`src/rtl/imem_port_arbiter_if.sv`:
```
// Bundle of the two requester ports, the jump flush and the ROM port.
// The arbiter uses the slave view; the fetch units, flush source and ROM
// together form the master view.
interface imem_port_arbiter_if #(
  parameter int ADDR_W = 32,
  parameter int DATA_W = 32
);
  logic              flush_i;
  logic              p0_valid_i;
  logic [ADDR_W-1:0] p0_addr_i;
  logic              p0_ready_o;
  logic              p0_ok_o;
  logic [DATA_W-1:0] p0_data_o;
  logic              p0_err_o;
  logic              p1_valid_i;
  logic [ADDR_W-1:0] p1_addr_i;
  logic              p1_ready_o;
  logic              p1_ok_o;
  logic [DATA_W-1:0] p1_data_o;
  logic              p1_err_o;
  logic              mem_request_o;
  logic [ADDR_W-1:0] mem_addr_o;
  logic [DATA_W-1:0] mem_data_i;
  logic              mem_dataOk_i;
  logic              busy_o;

  modport slave (
    input  flush_i,
    input  p0_valid_i, p0_addr_i,
    output p0_ready_o, p0_ok_o, p0_data_o, p0_err_o,
    input  p1_valid_i, p1_addr_i,
    output p1_ready_o, p1_ok_o, p1_data_o, p1_err_o,
    output mem_request_o, mem_addr_o,
    input  mem_data_i, mem_dataOk_i,
    output busy_o
  );

  modport master (
    output flush_i,
    output p0_valid_i, p0_addr_i,
    input  p0_ready_o, p0_ok_o, p0_data_o, p0_err_o,
    output p1_valid_i, p1_addr_i,
    input  p1_ready_o, p1_ok_o, p1_data_o, p1_err_o,
    input  mem_request_o, mem_addr_o,
    output mem_data_i, mem_dataOk_i,
    input  busy_o
  );
endinterface

```
`src/rtl/imem_port_arbiter.sv`:
```
// Two-requester arbiter for the single instruction-ROM port.
// One transaction in flight, round-robin grant, jump flush cancels port-0
// traffic, and a silent memory is answered with an error after TIMEOUT cycles.
module imem_port_arbiter #(
  parameter int ADDR_W  = 32,
  parameter int DATA_W  = 32,
  parameter int TIMEOUT = 64
) (
  input logic                clk,
  input logic                reset_n,
  imem_port_arbiter_if.slave bus
);

  typedef enum logic [1:0] {IDLE, WAIT, DROP} state_t;

  // The counter is compared against TIMEOUT-1 because the response is
  // registered: the error pulse then lands exactly TIMEOUT cycles after
  // the memory request.  ">=" covers a WAIT->DROP hop on the last cycle.
  localparam logic [7:0] TIMEOUT_LAST = 8'(TIMEOUT - 1);

  state_t            state_reg, state_next;
  logic              owner_reg;       // 0: port 0 owns the transaction, 1: port 1
  logic              last_grant_reg;
  logic [7:0]        count_reg;
  logic              mem_request_reg;
  logic [ADDR_W-1:0] mem_addr_reg;
  logic              p0_ok_reg, p1_ok_reg;
  logic              p0_err_reg, p1_err_reg;
  logic [DATA_W-1:0] p0_data_reg, p1_data_reg;

  logic p0_cand, p1_cand, win0, win1;
  logic p0_ready, p1_ready, accept;
  logic flush_hit, timeout_hit;
  logic resp_fire, resp_err;

  // Arbitration candidates: a flush removes port 0 from contention.
  assign p0_cand     = bus.p0_valid_i & ~bus.flush_i;
  assign p1_cand     = bus.p1_valid_i;
  assign win0        = p0_cand & (~p1_cand | last_grant_reg);
  assign win1        = p1_cand & (~p0_cand | ~last_grant_reg);
  assign flush_hit   = bus.flush_i & ~owner_reg;
  assign timeout_hit = (count_reg >= TIMEOUT_LAST);
  assign accept      = p0_ready | p1_ready;

  // Next-state, ready and response-strobe decode.
  always_comb begin
    state_next = state_reg;
    p0_ready   = 1'b0;
    p1_ready   = 1'b0;
    resp_fire  = 1'b0;
    resp_err   = 1'b0;
    case (state_reg)
      IDLE: begin
        p0_ready = win0;
        p1_ready = win1;
        if (win0 | win1) state_next = WAIT;
      end
      WAIT: begin
        if (bus.mem_dataOk_i) begin
          state_next = IDLE;
          resp_fire  = ~flush_hit;
        end else if (flush_hit) begin
          state_next = DROP;
        end else if (timeout_hit) begin
          state_next = IDLE;
          resp_fire  = 1'b1;
          resp_err   = 1'b1;
        end
      end
      DROP: begin
        if (bus.mem_dataOk_i | timeout_hit) state_next = IDLE;
      end
      default: state_next = IDLE;
    endcase
  end

  // State register.
  always_ff @(posedge clk or negedge reset_n) begin
    if (!reset_n) state_reg <= IDLE;
    else          state_reg <= state_next;
  end

  // Grant bookkeeping, memory request pulse and latched address.
  always_ff @(posedge clk or negedge reset_n) begin
    if (!reset_n) begin
      owner_reg       <= 1'b0;
      last_grant_reg  <= 1'b1;
      mem_request_reg <= 1'b0;
      mem_addr_reg    <= '0;
    end else begin
      mem_request_reg <= accept;
      if (accept) begin
        owner_reg      <= p1_ready;
        last_grant_reg <= p1_ready;
        mem_addr_reg   <= p1_ready ? bus.p1_addr_i : bus.p0_addr_i;
      end
    end
  end

  // Cycle counter for the timeout; restarts on every accept.
  always_ff @(posedge clk or negedge reset_n) begin
    if (!reset_n)                count_reg <= '0;
    else if (accept)             count_reg <= '0;
    else if (state_reg != IDLE)  count_reg <= count_reg + 8'd1;
  end

  // Response registers: one-cycle ok pulse, data/err held until next response.
  always_ff @(posedge clk or negedge reset_n) begin
    if (!reset_n) begin
      p0_ok_reg   <= 1'b0;
      p1_ok_reg   <= 1'b0;
      p0_err_reg  <= 1'b0;
      p1_err_reg  <= 1'b0;
      p0_data_reg <= '0;
      p1_data_reg <= '0;
    end else begin
      p0_ok_reg <= resp_fire & ~owner_reg;
      p1_ok_reg <= resp_fire & owner_reg;
      if (resp_fire & ~owner_reg) begin
        p0_data_reg <= resp_err ? '0 : bus.mem_data_i;
        p0_err_reg  <= resp_err;
      end
      if (resp_fire & owner_reg) begin
        p1_data_reg <= resp_err ? '0 : bus.mem_data_i;
        p1_err_reg  <= resp_err;
      end
    end
  end

  assign bus.p0_ready_o    = p0_ready;
  assign bus.p1_ready_o    = p1_ready;
  assign bus.p0_ok_o       = p0_ok_reg;
  assign bus.p1_ok_o       = p1_ok_reg;
  assign bus.p0_err_o      = p0_err_reg;
  assign bus.p1_err_o      = p1_err_reg;
  assign bus.p0_data_o     = p0_data_reg;
  assign bus.p1_data_o     = p1_data_reg;
  assign bus.mem_request_o = mem_request_reg;
  assign bus.mem_addr_o    = mem_addr_reg;
  assign bus.busy_o        = (state_reg != IDLE);

endmodule

```
`src/flat_wrapper.sv`:
```
// flat-port wrapper written by rule: the top's interface ports become plain ports
module imem_port_arbiter_flat 
#(
  parameter int ADDR_W  = 32,
  parameter int DATA_W  = 32,
  parameter int TIMEOUT = 64
)
  (clk, reset_n, bus_flush_i, bus_p0_valid_i, bus_p0_addr_i, bus_p0_ready_o, bus_p0_ok_o, bus_p0_data_o, bus_p0_err_o, bus_p1_valid_i, bus_p1_addr_i, bus_p1_ready_o, bus_p1_ok_o, bus_p1_data_o, bus_p1_err_o, bus_mem_request_o, bus_mem_addr_o, bus_mem_data_i, bus_mem_dataOk_i, bus_busy_o);
  imem_port_arbiter_if #(.ADDR_W(ADDR_W), .DATA_W(DATA_W)) bus_i ();
  input logic clk;
  input logic reset_n;
  input wire logic [$bits(bus_i.flush_i)-1:0] bus_flush_i;
  input wire logic [$bits(bus_i.p0_valid_i)-1:0] bus_p0_valid_i;
  input wire logic [$bits(bus_i.p0_addr_i)-1:0] bus_p0_addr_i;
  output wire logic [$bits(bus_i.p0_ready_o)-1:0] bus_p0_ready_o;
  output wire logic [$bits(bus_i.p0_ok_o)-1:0] bus_p0_ok_o;
  output wire logic [$bits(bus_i.p0_data_o)-1:0] bus_p0_data_o;
  output wire logic [$bits(bus_i.p0_err_o)-1:0] bus_p0_err_o;
  input wire logic [$bits(bus_i.p1_valid_i)-1:0] bus_p1_valid_i;
  input wire logic [$bits(bus_i.p1_addr_i)-1:0] bus_p1_addr_i;
  output wire logic [$bits(bus_i.p1_ready_o)-1:0] bus_p1_ready_o;
  output wire logic [$bits(bus_i.p1_ok_o)-1:0] bus_p1_ok_o;
  output wire logic [$bits(bus_i.p1_data_o)-1:0] bus_p1_data_o;
  output wire logic [$bits(bus_i.p1_err_o)-1:0] bus_p1_err_o;
  output wire logic [$bits(bus_i.mem_request_o)-1:0] bus_mem_request_o;
  output wire logic [$bits(bus_i.mem_addr_o)-1:0] bus_mem_addr_o;
  input wire logic [$bits(bus_i.mem_data_i)-1:0] bus_mem_data_i;
  input wire logic [$bits(bus_i.mem_dataOk_i)-1:0] bus_mem_dataOk_i;
  output wire logic [$bits(bus_i.busy_o)-1:0] bus_busy_o;
  assign bus_i.flush_i = bus_flush_i;
  assign bus_i.p0_valid_i = bus_p0_valid_i;
  assign bus_i.p0_addr_i = bus_p0_addr_i;
  assign bus_p0_ready_o = bus_i.p0_ready_o;
  assign bus_p0_ok_o = bus_i.p0_ok_o;
  assign bus_p0_data_o = bus_i.p0_data_o;
  assign bus_p0_err_o = bus_i.p0_err_o;
  assign bus_i.p1_valid_i = bus_p1_valid_i;
  assign bus_i.p1_addr_i = bus_p1_addr_i;
  assign bus_p1_ready_o = bus_i.p1_ready_o;
  assign bus_p1_ok_o = bus_i.p1_ok_o;
  assign bus_p1_data_o = bus_i.p1_data_o;
  assign bus_p1_err_o = bus_i.p1_err_o;
  assign bus_mem_request_o = bus_i.mem_request_o;
  assign bus_mem_addr_o = bus_i.mem_addr_o;
  assign bus_i.mem_data_i = bus_mem_data_i;
  assign bus_i.mem_dataOk_i = bus_mem_dataOk_i;
  assign bus_busy_o = bus_i.busy_o;
  imem_port_arbiter #(.ADDR_W(ADDR_W), .DATA_W(DATA_W), .TIMEOUT(TIMEOUT)) u_core (.clk(clk), .reset_n(reset_n), .bus(bus_i));
endmodule
```
`config.mk`:
```
export PLATFORM = ihp-sg13g2
export DESIGN_NAME = imem_port_arbiter_flat
export DESIGN_NICKNAME = d
export VERILOG_FILES = /design/src/rtl/imem_port_arbiter_if.sv /design/src/rtl/imem_port_arbiter.sv /design/src/flat_wrapper.sv
export SDC_FILE = /design/constraint.sdc
export NUM_CORES = 1
export LEC_CHECK = 0
export ABC_AREA = 1
export BUFFER_PORTS_ARGS = -buffer_cell sg13g2_buf_2
export CAP_MARGIN = 20
export CORE_MARGIN = 20
export CORE_UTILIZATION = 47
export CTS_BUF_LIST = sg13g2_buf_8
export DETAILED_ROUTE_END_ITERATION = 10
export PLACE_DENSITY = 0.89
export SYNTH_ARGS = -nofsm -noshare
export SYNTH_HDL_FRONTEND = slang
export SYNTH_SLANG_ARGS = --single-unit
```
`constraint.sdc`:
```
create_clock -name clk -period 1 [get_ports clk]
set_input_delay 0.1 -clock clk [delete_from_list [all_inputs] [get_ports clk]]
set_output_delay 0.1 -clock clk [all_outputs]
set_load 0.005 [all_outputs]
```
# Word level (Yosys, flattened, before mapping)
# Cells that the tools add are included.
dict set report word_totals {
  register_bits 113
  latchBits 0
  ram_bits 0
  rom_bits 0
  input_bits 102
  memories 0
}
dict set report classes {
  addsub 1
  mul 0
  div_mod_pow 0
  order_cmp 1
  eq_ne 5
  shift 0
  n_mux 18
  n_bitwise 17
  n_reduce_logical 4
}
# op n
set op_table {}
lappend op_table {{$mux 32} 2}
lappend op_table {{$mux 8} 2}
lappend op_table {{$mux 2} 5}
lappend op_table {{$add 8x1->8 const B} 1}
lappend op_table {{$ge 8x6->1 const B} 1}
lappend op_table {{$mux 1} 8}
lappend op_table {{$and 1x1->1} 6}
lappend op_table {{$not 1->1} 6}
lappend op_table {{$pmux 2 s3} 1}
lappend op_table {{$or 1x1->1} 5}
lappend op_table {{$ne 2x1->1 const B} 2}
lappend op_table {{$ne 4x2->1 const B} 1}
lappend op_table {{$reduce_bool 2->1} 2}
lappend op_table {{$reduce_and 3->1} 1}
lappend op_table {{$eq 2x1->1 const B} 1}
lappend op_table {{$eq 2x2->1 const B} 1}
lappend op_table {{$logic_not 2->1} 1}

# Depth between registers and ports, before layout
# Gate-level depths: netlist of run 1.
dict set report logic_depth {
  word_depth 8
  ltp_mapped 10
  ltp_nobuf 8
}

# Worst setup path before layout of run 1
# Ideal clock, no wire load.
dict set report synth_timing {
  kind {reg-to-reg}
  startpoint {reg u_core.count_reg[3]}
  endpoint {reg u_core.p0_data_reg[11], in the netlist u_core.bus.p0_data_o[11]}
  setup_time_ns 0.116
  t_arrival_ns 0.843
  required_ns 0.884
  path_slack_ns 0.041
  stages_incl_launch_ff 11
  path_buffers 2
  synth_period_minus_slack_ns 0.959
  cell_sequence {dfrbpq_1 -> nand2_1 -> nor2b_1 -> nand2_2 -> nand3_1 -> nand2_2 -> nor2b_2 -> buf_8 -> buf_16 -> nand2_1 -> nand2_1}
}
dict set report synth_between {
  elab_chain_len 6
  word_cells_on_any_way 9
  classes_between {order compare (1); mux (7); bitwise (1)}
}
# item line
set synth_lines {}
lappend synth_lines {{from (decl)} imem_port_arbiter.sv:24} ;# logic [7:0] count_reg;
lappend synth_lines {{from (signal assigned)} imem_port_arbiter.sv:104} ;# else if (state_reg != IDLE) count_reg <= count_reg + 8'd1;
lappend synth_lines {{$ge 8x6->1 (*)} imem_port_arbiter.sv:42} ;# assign timeout_hit = (count_reg >= TIMEOUT_LAST);
lappend synth_lines {{$mux 1 (*)} imem_port_arbiter.sv:64} ;# end else if (timeout_hit) begin
lappend synth_lines {{$mux 1 (*)} imem_port_arbiter.sv:62} ;# end else if (flush_hit) begin
lappend synth_lines {{$mux 1} imem_port_arbiter.sv:59} ;# if (bus.mem_dataOk_i) begin
lappend synth_lines {{$mux 1} imem_port_arbiter.sv:52} ;# case (state_reg)
lappend synth_lines {{$mux 32 or $and 1x1->1 (tied branches)} {imem_port_arbiter.sv:120, imem_port_arbiter.sv:119}}
lappend synth_lines {{to (signal assigned)} imem_port_arbiter.sv:120} ;# p0_data_reg <= resp_err ? '0 : bus.mem_data_i;
lappend synth_lines {{to (decl)} imem_port_arbiter.sv:29} ;# logic [DATA_W-1:0] p0_data_reg, p1_data_reg;
# Every way passes the cells marked *; elsewhere a longest branch is shown, timed or not.
# A chain may end at the register's enable or synchronous reset.

# Worst setup path after layout of run 1
dict set report layout_timing {
  startpoint {reg u_core.state_reg[0]}
  endpoint {reg u_core.mem_addr_reg[15], in the netlist u_core.bus.mem_addr_o[15]}
}
dict set report layout_between {
  elab_chain_len 3
  word_cells_on_any_way 5
  classes_between {mux (3); bitwise (1); reduce/logical (1)}
}
# item line
set layout_lines {}
lappend layout_lines {{from (decl)} imem_port_arbiter.sv:21} ;# state_t state_reg, state_next;
lappend layout_lines {{from (signal assigned)} imem_port_arbiter.sv:80} ;# else state_reg <= state_next;
lappend layout_lines {{$logic_not 2->1 (*)} imem_port_arbiter.sv:52}
lappend layout_lines {{$mux 1} imem_port_arbiter.sv:52}
lappend layout_lines {{$mux 32 or $or 1x1->1 (tied branches)} {imem_port_arbiter.sv:95, imem_port_arbiter.sv:43}}
lappend layout_lines {{to (signal assigned)} imem_port_arbiter.sv:95} ;# mem_addr_reg <= p1_ready ? bus.p1_addr_i : bus.p0_addr_i;
lappend layout_lines {{to (decl)} imem_port_arbiter.sv:26} ;# logic [ADDR_W-1:0] mem_addr_reg;
# Marked as above.

==> metrics.cfg, run 1 <==
[finish]
multi_input_area_mm2 = 0.00386
n_antenna_cell = 0
regArea_mm2 = 0.00555
area_growth_pct = 63.0
fin_nets = 1053
drive_gt1_share_pct = 56.0
fillers = 677
final_area_mm2 = 0.0156

[floorplan]
initial_core_util_pct = 48.1
die_w_um = 183
nWellTaps = 0
core_area_mm2 = 0.0199
std_cell_rows = 37
fp.dieH_um = 183
io_pins = 206
dieArea_mm2 = 0.0334

[power]
p_int_mw = 16.0
total_power_mw = 21.8
seqPwrFrac_pct = 44.6
leakagePower_nw = 466
combinationalPowerShare_pct = 30.8
max-vdd-ir-drop_v = 0.0235
clkPwrFrac_pct = 24.7
power_density_mw_per_mm2 = 1400
switching_power_mw = 5.73
swShare_pct = 26.3

[sta]
tightest_slew_ps = 248
fmax_mhz = 880
slew_violations = 0
period_minus_slack_ps = 1140
drv_fanout = 1
setup_ws_ps = -136
maxSlewHeadroom_pct = 90.1
clock_skew_ps = 9.28
setup_viol = 101
finalCritPeriodShare_pct = 114
rsz0062_at_grt = yes
finalHoldViolCount = 0

[route]
drtIter0Drc = 369
drt.antenna.violating_nets = 0
vias = 5661
avgViaCountPerCell = 5.87
firstDrtPassIters = 4
avgRoutedWirePerCell_um = 32.4
wl_um = 31200
drc = 0

[global_routing]
grt_use_total_pct = 11.1
antenna_found_initial = 0
grt_overflow = 0
grt_pass1_vias = 5544
grt_max_degree = 17
grt_pass1_wl_um = 41800

[synth]
synth_top_area_share_pct = 57.9
ys_seq_area_share_pct = 57.9
synth_compound_area_share_pct = 3.39
syn_area_per_cell_um2 = 16.8
synth_seq_cells = 113
netlist_area_mm2 = 0.00957
yosysTopAreaCell = dfrbpq_1
synthSimpleGateAreaFrac_pct = 30.2
synth.distinct_cells = 24
synth_comb_area_leader = simple AND/OR/NAND/NOR gates
yosys_warnings = 1
synth_area_leaders = dfrbpq_1 58%, nand2_1 20%, nor2b_1 3.4%, buf_16 2.8%, buf_8 2.5%
postSynthCellCount = 568
synth_xor_area_share_pct = 0
syn-num-nets = 670
yosys-mux-area-fraction_pct = 0

[job]
maxCapViolCount = 0

[outcome]
violations = max-fanout violations, negative setup slack
outcome = finished with violations

[worst_setup_path]
rr_worst_depth = 9
rrSetupSlack_ps = -140
worstPathRequired_ps = 1160
cp-start-kind = flip-flop
r2r_start = u_core.state_reg[0]
r2r-end = u_core.bus.mem_addr_o[15]
setup.worst_path.class = flip-flop to flip-flop
crit_start = u_core.state_reg[0]
cp_data_arrival_time_ps = 1300
cp-end-kind = flip-flop
cp_max_fo = 8

[clocking]
cts_tree = done
clk_latency_ps = 300
numCtsBuffers = 49
clkTransAtPathRegs_ps = 30
clock_sinks = 113
clock_path_buffers = 3
cts-root-buf = buf_8
htree_levels = 5

[hold_path]
worst_hold_startpoint = bus_p1_addr_i[14]
min_path_type = input pin to flip-flop
whs_path_depth = 3
hold_end = u_core.bus.mem_addr_o[14]

[placement]
dpl-instance-area_mm2 = 0.0118
preCtsSetupSlack_ps = -79.4
dp_hpwl_um = 18000
gp_congestion = 0.638
io_buffers = 205

## power by group through the flow
| stage | logic, mW | clock network [mW] | registers, mW |
|---|---|---|---|
| final | 6.69 | 5.37 | 9.70 |
| after global routing | 7.09 | 5.63 | 9.83 |
| after CTS | 5.54 | 5.32 | 9.58 |
| after detailed placement | 4.52 | 0 | 9.49 |
| after global placement | 4.38 | 0 | 9.46 |
| after floorplan | 2.18 | 0 | 9.39 |
## worst max-delay path, cell delays in order, from the launching register on
cell and delay [ps]:
dfrbpq_2 190, nor2_2 100, nand2_2 60, a21oi_2 110, buf_8 110, buf_1 80, buf_8 90, buf_8 80
nand2_1 90, nand3_1 90
## cell type report
cell class | count | share of cell area, %
clock buffer | 49 | 7.41
multi-input combinational | 400 | 24.8
inverter | 22 | 0.907
sequential | 113 | 35.6
timing repair buffer | 365 | 30.8
clock inverter | 15 | 0.523
## timing repair
action | CTS | global route
endpoints found under the hold margin | 26 | 1
pin swaps | 62 | 33
setup endpoints to repair | 93 | 109
gates resized for setup | 158 | 122
setup buffers | 24 | 16
hold buffers | 34 | 1
## cells in the final DEF, fill, tap and decap left out, drive strengths merged
cell type / n
a21o: 1
a21oi: 15
a22oi: 12
and2: 2
buf: 379
dfrbpq: 113
dlygate4sd3: 35
inv: 37
nand2: 279
nand3: 24
nand4: 2
nor2: 14
nor2b: 39
nor3: 7
o21ai: 5
## stage by stage
stage               utilization [%]  instances  hold WS, ps  setup TNS (ps)
floorplan                         -        568          197               0
global placement               59.5        828          275           -2560
detailed placement             59.5        829          280           -3320
CTS                            74.5        950       0.0850           -1550
global route                   78.5        964        -4.47          -12370
finish                         78.5        964         13.7           -5390
## Yosys cell counts
cell,instances
nor3_2,1
buf_16,6
dfrbpq_1,113
a21o_1,1
nor2b_2,3
nand4_1,2
inv_2,1
buf_1,3
nand3_1,24
buf_4,7
buf_8,10
nor2b_1,36
a21oi_1,15
nor3_1,6
nor2_2,2
o21ai_1,5
buf_2,7
inv_1,20
and2_1,2
inv_4,1
nor2_1,12
nand2_1,263
a22oi_1,12
nand2_2,16
## worst max path at each step
stage,end,slack (ps)
floorplan,u_core.bus.p0_data_o[11],40
global placement,u_core.bus.p0_data_o[20],-60
detailed placement,u_core.bus.p1_data_o[21],-80
CTS,bus_p1_ready_o,-80
global route,u_core.bus.mem_addr_o[15],-210
finish,u_core.bus.mem_addr_o[15],-140
## metal layers
| layer | wire length, um | vias up | global-route usage, % | share of wire, % |
|---|---|---|---|---|
| Metal1 | - | 2652 | - | - |
| Metal2 | 15700 | 2677 | 27.9 | 50 |
| Metal3 | 12800 | 314 | 17.1 | 41 |
| Metal4 | 2600 | 18 | 0.863 | 8.3 |
| Metal5 | 74 | - | 0 | 0.24 |
## logic make-up (layout without fill, tap and decap cells)
kind of cell,Yosys count,in the layout
buf+inv,55,451
flops,113,113
simple gates,367,367
compound gates,33,33
Power figures use the tool's default switching activity.
==> run 2: changes to the inputs <==
Settings changed: CORE_UTILIZATION 47 to 35, PLACE_DENSITY 0.89 to 0.69.
Clock period 1 ns to 1.2 ns, I/O delays scaled along.
==> metrics.cfg, run 2 (synthesis results as in run 1) <==
[outcome]
outcome = finished with violations
violations = max-fanout violations

[worst_setup_path]
critPathSlowestCell = dfrbpq_2
max_stage_delay_ps = 200
cp_data_arrival_time_ps = 1060
cp_max_fo = 8
worstPathRequired_ps = 1080
path_common_cell = buf_2
cp-end-kind = primary output
path_cells = nor2_2 > nand2_2 > a21oi_2 > buf_2 > buf_8 > buf_2 > buf_2
crit_start = u_core.state_reg[0]
cp-start-kind = flip-flop
r2r_start = u_core.state_reg[0]
setup.worst_path.class = flip-flop to primary output

[power]
seqPwrFrac_pct = 48.7
p_int_mw = 12.4
combinationalPowerShare_pct = 24.3
clkPwrFrac_pct = 27.0
leakagePower_nw = 939
power_density_mw_per_mm2 = 1180
switching_power_mw = 3.78
max-vdd-ir-drop_v = 0.0208
swShare_pct = 23.4

[sta]
period_minus_slack_ps = 1180
setup_viol = 0
drv_fanout = 1
fmax_mhz = 846
maxSlewHeadroom_pct = 90.2
slew_violations = 0
clock_skew_ps = 10.2
finalCritPeriodShare_pct = 98.5
rsz0062_at_grt = yes
tightest_slew_ps = 245
setup_tns_ps = 0
finalHoldViolCount = 0

[route]
drt.antenna.violating_nets = 0
avgRoutedWirePerCell_um = 25.1
firstDrtPassIters = 4
wl_um = 23500
drc = 0
vias = 4872
avgViaCountPerCell = 5.20
drtIter0Drc = 137

[finish]
fin_nets = 1026
drive_gt1_share_pct = 36.7
layout_commonest_cell = nand2_1
n_antenna_cell = 0
finalCoreUtilization_pct = 51.1
area_growth_pct = 43.3
fillers = 1515
layout_common_cells = 261 x nand2_1, 232 x buf_2, 109 x dfrbpq_1

[job]
maxCapViolCount = 0

[floorplan]
std_cell_rows = 43
initial_core_util_pct = 35.6
io_pins = 206
core_area_mm2 = 0.0268
fp.dieH_um = 205
nWellTaps = 0
die_w_um = 205
dieArea_mm2 = 0.0422

[clocking]
htree_levels = 5
clkTransAtPathRegs_ps = 20
numCtsBuffers = 49
clk_latency_ps = 300
clock_path_buffers = 3
cts-root-buf = buf_8
clock_sinks = 113
cts_tree = done

[global_routing]
grt_max_degree = 17
antenna_found_initial = 0
grt_overflow = 0
grt_pass1_wl_um = 34500
grt_pass1_vias = 5011
grt_use_total_pct = 7.32

[placement]
dp_hpwl_um = 17600
gp_congestion = 0.613
io_buffers = 205

[hold_path]
min_path_type = input pin to flip-flop
worst_hold_startpoint = bus_p0_addr_i[21]

## run 2: area by class of cell
class | instances | area, um2 | area share (%)
Timing Repair Buffer | 338 | 3560 | 26.0
Inverter | 22 | 131 | 0.953
Clock buffer | 49 | 1160 | 8.43
Multi-Input combinational cell | 400 | 3230 | 23.6
Clock inverter | 15 | 81.6 | 0.596
Sequential cell | 113 | 5540 | 40.4
## run 2: path summary, 6_finish.rpt
path,end,slack (ps),cells past startpoint
setup / recovery,bus_p1_ready_o,20,7
hold / removal,u_core.bus.mem_addr_o[21],20,3
setup reg to reg,u_core.bus.mem_addr_o[29],80,9
hold reg to reg,u_core.bus.p1_data_o[28],290,2
max in group asynchronous,u_core.bus.p1_data_o[7],650,4
min in group asynchronous,u_core.bus.mem_addr_o[15],90,1
## run 2: power groups by stage
stage	Clock [mW]	Sequential (mW)	Combinational, mW
2_1_floorplan	0	7.83	1.82
3_3_place_gp	0	7.89	3.62
3_5_place_dp	0	7.90	3.66
4_1_cts	4.42	7.89	3.75
5_1_grt	4.64	8.01	4.35
6_report	4.37	7.88	3.93
## run 2: metrics by stage
step / area [um2] / std cells / hold WS (ps) / power, mW / worst slack, ps
2_1_floorplan: 9570 / 568 / 217 / 9.64 / 241
3_3_place_gp: 11600 / 816 / 282 / 11.5 / 49.8
3_5_place_dp: 11600 / 818 / 283 / 11.6 / -54.2
4_1_cts: 13300 / 911 / 0.757 / 16.1 / -39.4
5_1_grt: 13700 / 937 / -2.43 / 17.0 / -47.1
6_report: 13700 / 937 / 18.9 / 16.2 / 18.3
## run 2: metal layers
layer	vias to the layer above	share of wire [%]	GRT usage [%]	wire, um
Metal1	2596	-	-	-
Metal2	2247	51	16.6	11900
Metal3	29	49	13.0	11500
Metal4	0	0.42	0	99
Metal5	-	0	0	0
## run 2: repair_timing
item | in CTS | in global routing
setup endpoints to repair | 8 | 66
cloned | 0 | 0
endpoints found under the hold margin | 25 | 5
gates resized for setup | 5 | 30
pin swaps | 2 | 5
setup buffers | 2 | 21
hold buffers | 27 | 5
## run 2: worst max-delay path: cells and delay by family, from the launching register on
kind | cells | cell delay [ps]
compound gates | 1 | 70
buf+inv | 4 | 350
simple gates | 2 | 150
flops | 1 | 200
==> run 3: changes to the inputs <==
--- a/constraint.sdc
+++ b/constraint.sdc
@@ -3,2 +3,2 @@
 set_output_delay 0.12 -clock clk [all_outputs]
-set_load 0.005 [all_outputs]
+set_load 0.05 [all_outputs]
==> metrics.cfg, run 3 (synthesis results as in run 1) <==
[worst_setup_path]
cp-end-kind = primary output
cp_data_arrival_time_ps = 1020
setup.worst_path.class = flip-flop to primary output
worstPathRequired_ps = 1080
cp-start-kind = flip-flop
rrSetupSlack_ps = 80
cp_max_fo = 4

[route]
drc = 0
avgRoutedWirePerCell_um = 25.6
wl_um = 23600
avgViaCountPerCell = 5.15
firstDrtPassIters = 4
drt.antenna.violating_nets = 0
vias = 4763
drtIter0Drc = 154

[sta]
rsz0062_at_grt = yes
period_minus_slack_ps = 1140
setup_viol = 0
finalHoldViolCount = 0
finalCritPeriodShare_pct = 95.3
maxSlewHeadroom_pct = 90.6
slew_violations = 0
clock_skew_ps = 5.99
setup_tns_ps = 0
fmax_mhz = 874
drv_fanout = 1
setup_ws_ps = 55.8
tightest_slew_ps = 235

[global_routing]
grt_use_total_pct = 7.48
antenna_found_initial = 0
grt_pass1_vias = 5092
grt_overflow = 0
grt_pass1_wl_um = 35300
grt_max_degree = 17

[placement]
io_buffers = 205
dp_hpwl_um = 18100
preCtsSetupSlack_ps = 42.0
place_inst = 816
gp_congestion = 0.617

[clocking]
clock_sinks = 113
cts_tree = done
cts-root-buf = buf_8
clock_path_buffers = 3
htree_levels = 5
clk_latency_ps = 300
numCtsBuffers = 49
clkTransAtPathRegs_ps = 20

[finish]
drive_gt1_share_pct = 36.3
fillers = 1536
n_antenna_cell = 0
instances_no_fill = 925
finalCoreUtilization_pct = 50.7
area_growth_pct = 42.2
layout_commonest_cell = nand2_1
layout_common_cells = 262 x nand2_1, 227 x buf_2, 110 x dfrbpq_1
fin_nets = 1014

[floorplan]
die_w_um = 205
nWellTaps = 0
std_cell_rows = 43
fp.dieH_um = 205
initial_core_util_pct = 35.6
dieArea_mm2 = 0.0422
io_pins = 206
core_area_mm2 = 0.0268

[outcome]
outcome = finished with violations
violations = max-fanout violations

[job]
maxCapViolCount = 0

[hold_path]
min_path_type = input pin to flip-flop

[power]
max-vdd-ir-drop_v = 0.0270
leakagePower_nw = 938
power_density_mw_per_mm2 = 1370

==> run 3: layer usage <==
metal	track usage (%)	wire length, um	up-vias
Metal2	17.4	11900	2155
Metal4	0.0320	294	0
Metal3	12.9	11400	43
Metal1	-	-	2565
Metal5	0	0	-
==> run 3: repair_timing <==
item                                   CTS  global route
pin swaps                                0             4
cloned                                   0             0
hold buffers                            28             1
gates resized for setup                  7            20
setup buffers                            4            16
setup endpoints to repair                2            74
endpoints found under the hold margin   23             1
==> run 3: metrics by stage <==
step / area, um2 / power (mW) / hold slack [ps]
3_5_place_dp: 11600 / 14.1 / 285
2_1_floorplan: 9570 / 12.1 / 217
6_report: 13600 / 18.7 / 16.4
5_1_grt: 13600 / 19.5 / 1.90
3_3_place_gp: 11600 / 14.0 / 281
4_1_cts: 13400 / 18.6 / 0.362
==> run 3: critical path, stage by stage (launching register included) <==
cell	delay, ps
dfrbpq_2	190
nor2_2	100
nand2_2	80
a21oi_2	110
buf_8	110
buf_16	70
buf_16	70
==> run 3: worst paths after layout <==
check / to / depth (start not counted) / start
min reg2reg: u_core.bus.p1_data_o[21] / 2 / u_core.bus.p1_data_o[21]
max in group asynchronous: u_core.bus.p0_data_o[14] / 4 / reset_n
max: bus_p1_ready_o / 6 / u_core.state_reg[1]
min: u_core.bus.mem_addr_o[14] / 3 / bus_p0_addr_i[14]
max reg2reg: u_core.bus.p0_data_o[24] / 9 / u_core.owner_reg
min in group asynchronous: u_core.bus.mem_addr_o[10] / 1 / reset_n
==> run 3: report_power, final <==
part           switching (mW)  internal (mW)
clock                    1.37           3.01
combinational            4.31           2.11
sequential              0.539           7.33
==> run 3: cell type report <==
type / count / area [um2] / area share, %
Sequential cell: 113 / 5540 / 40.7
Clock inverter: 15 / 81.6 / 0.600
Inverter: 22 / 131 / 0.960
Timing Repair Buffer: 326 / 3470 / 25.5
Multi-Input combinational cell: 400 / 3220 / 23.7
Clock buffer: 49 / 1160 / 8.49
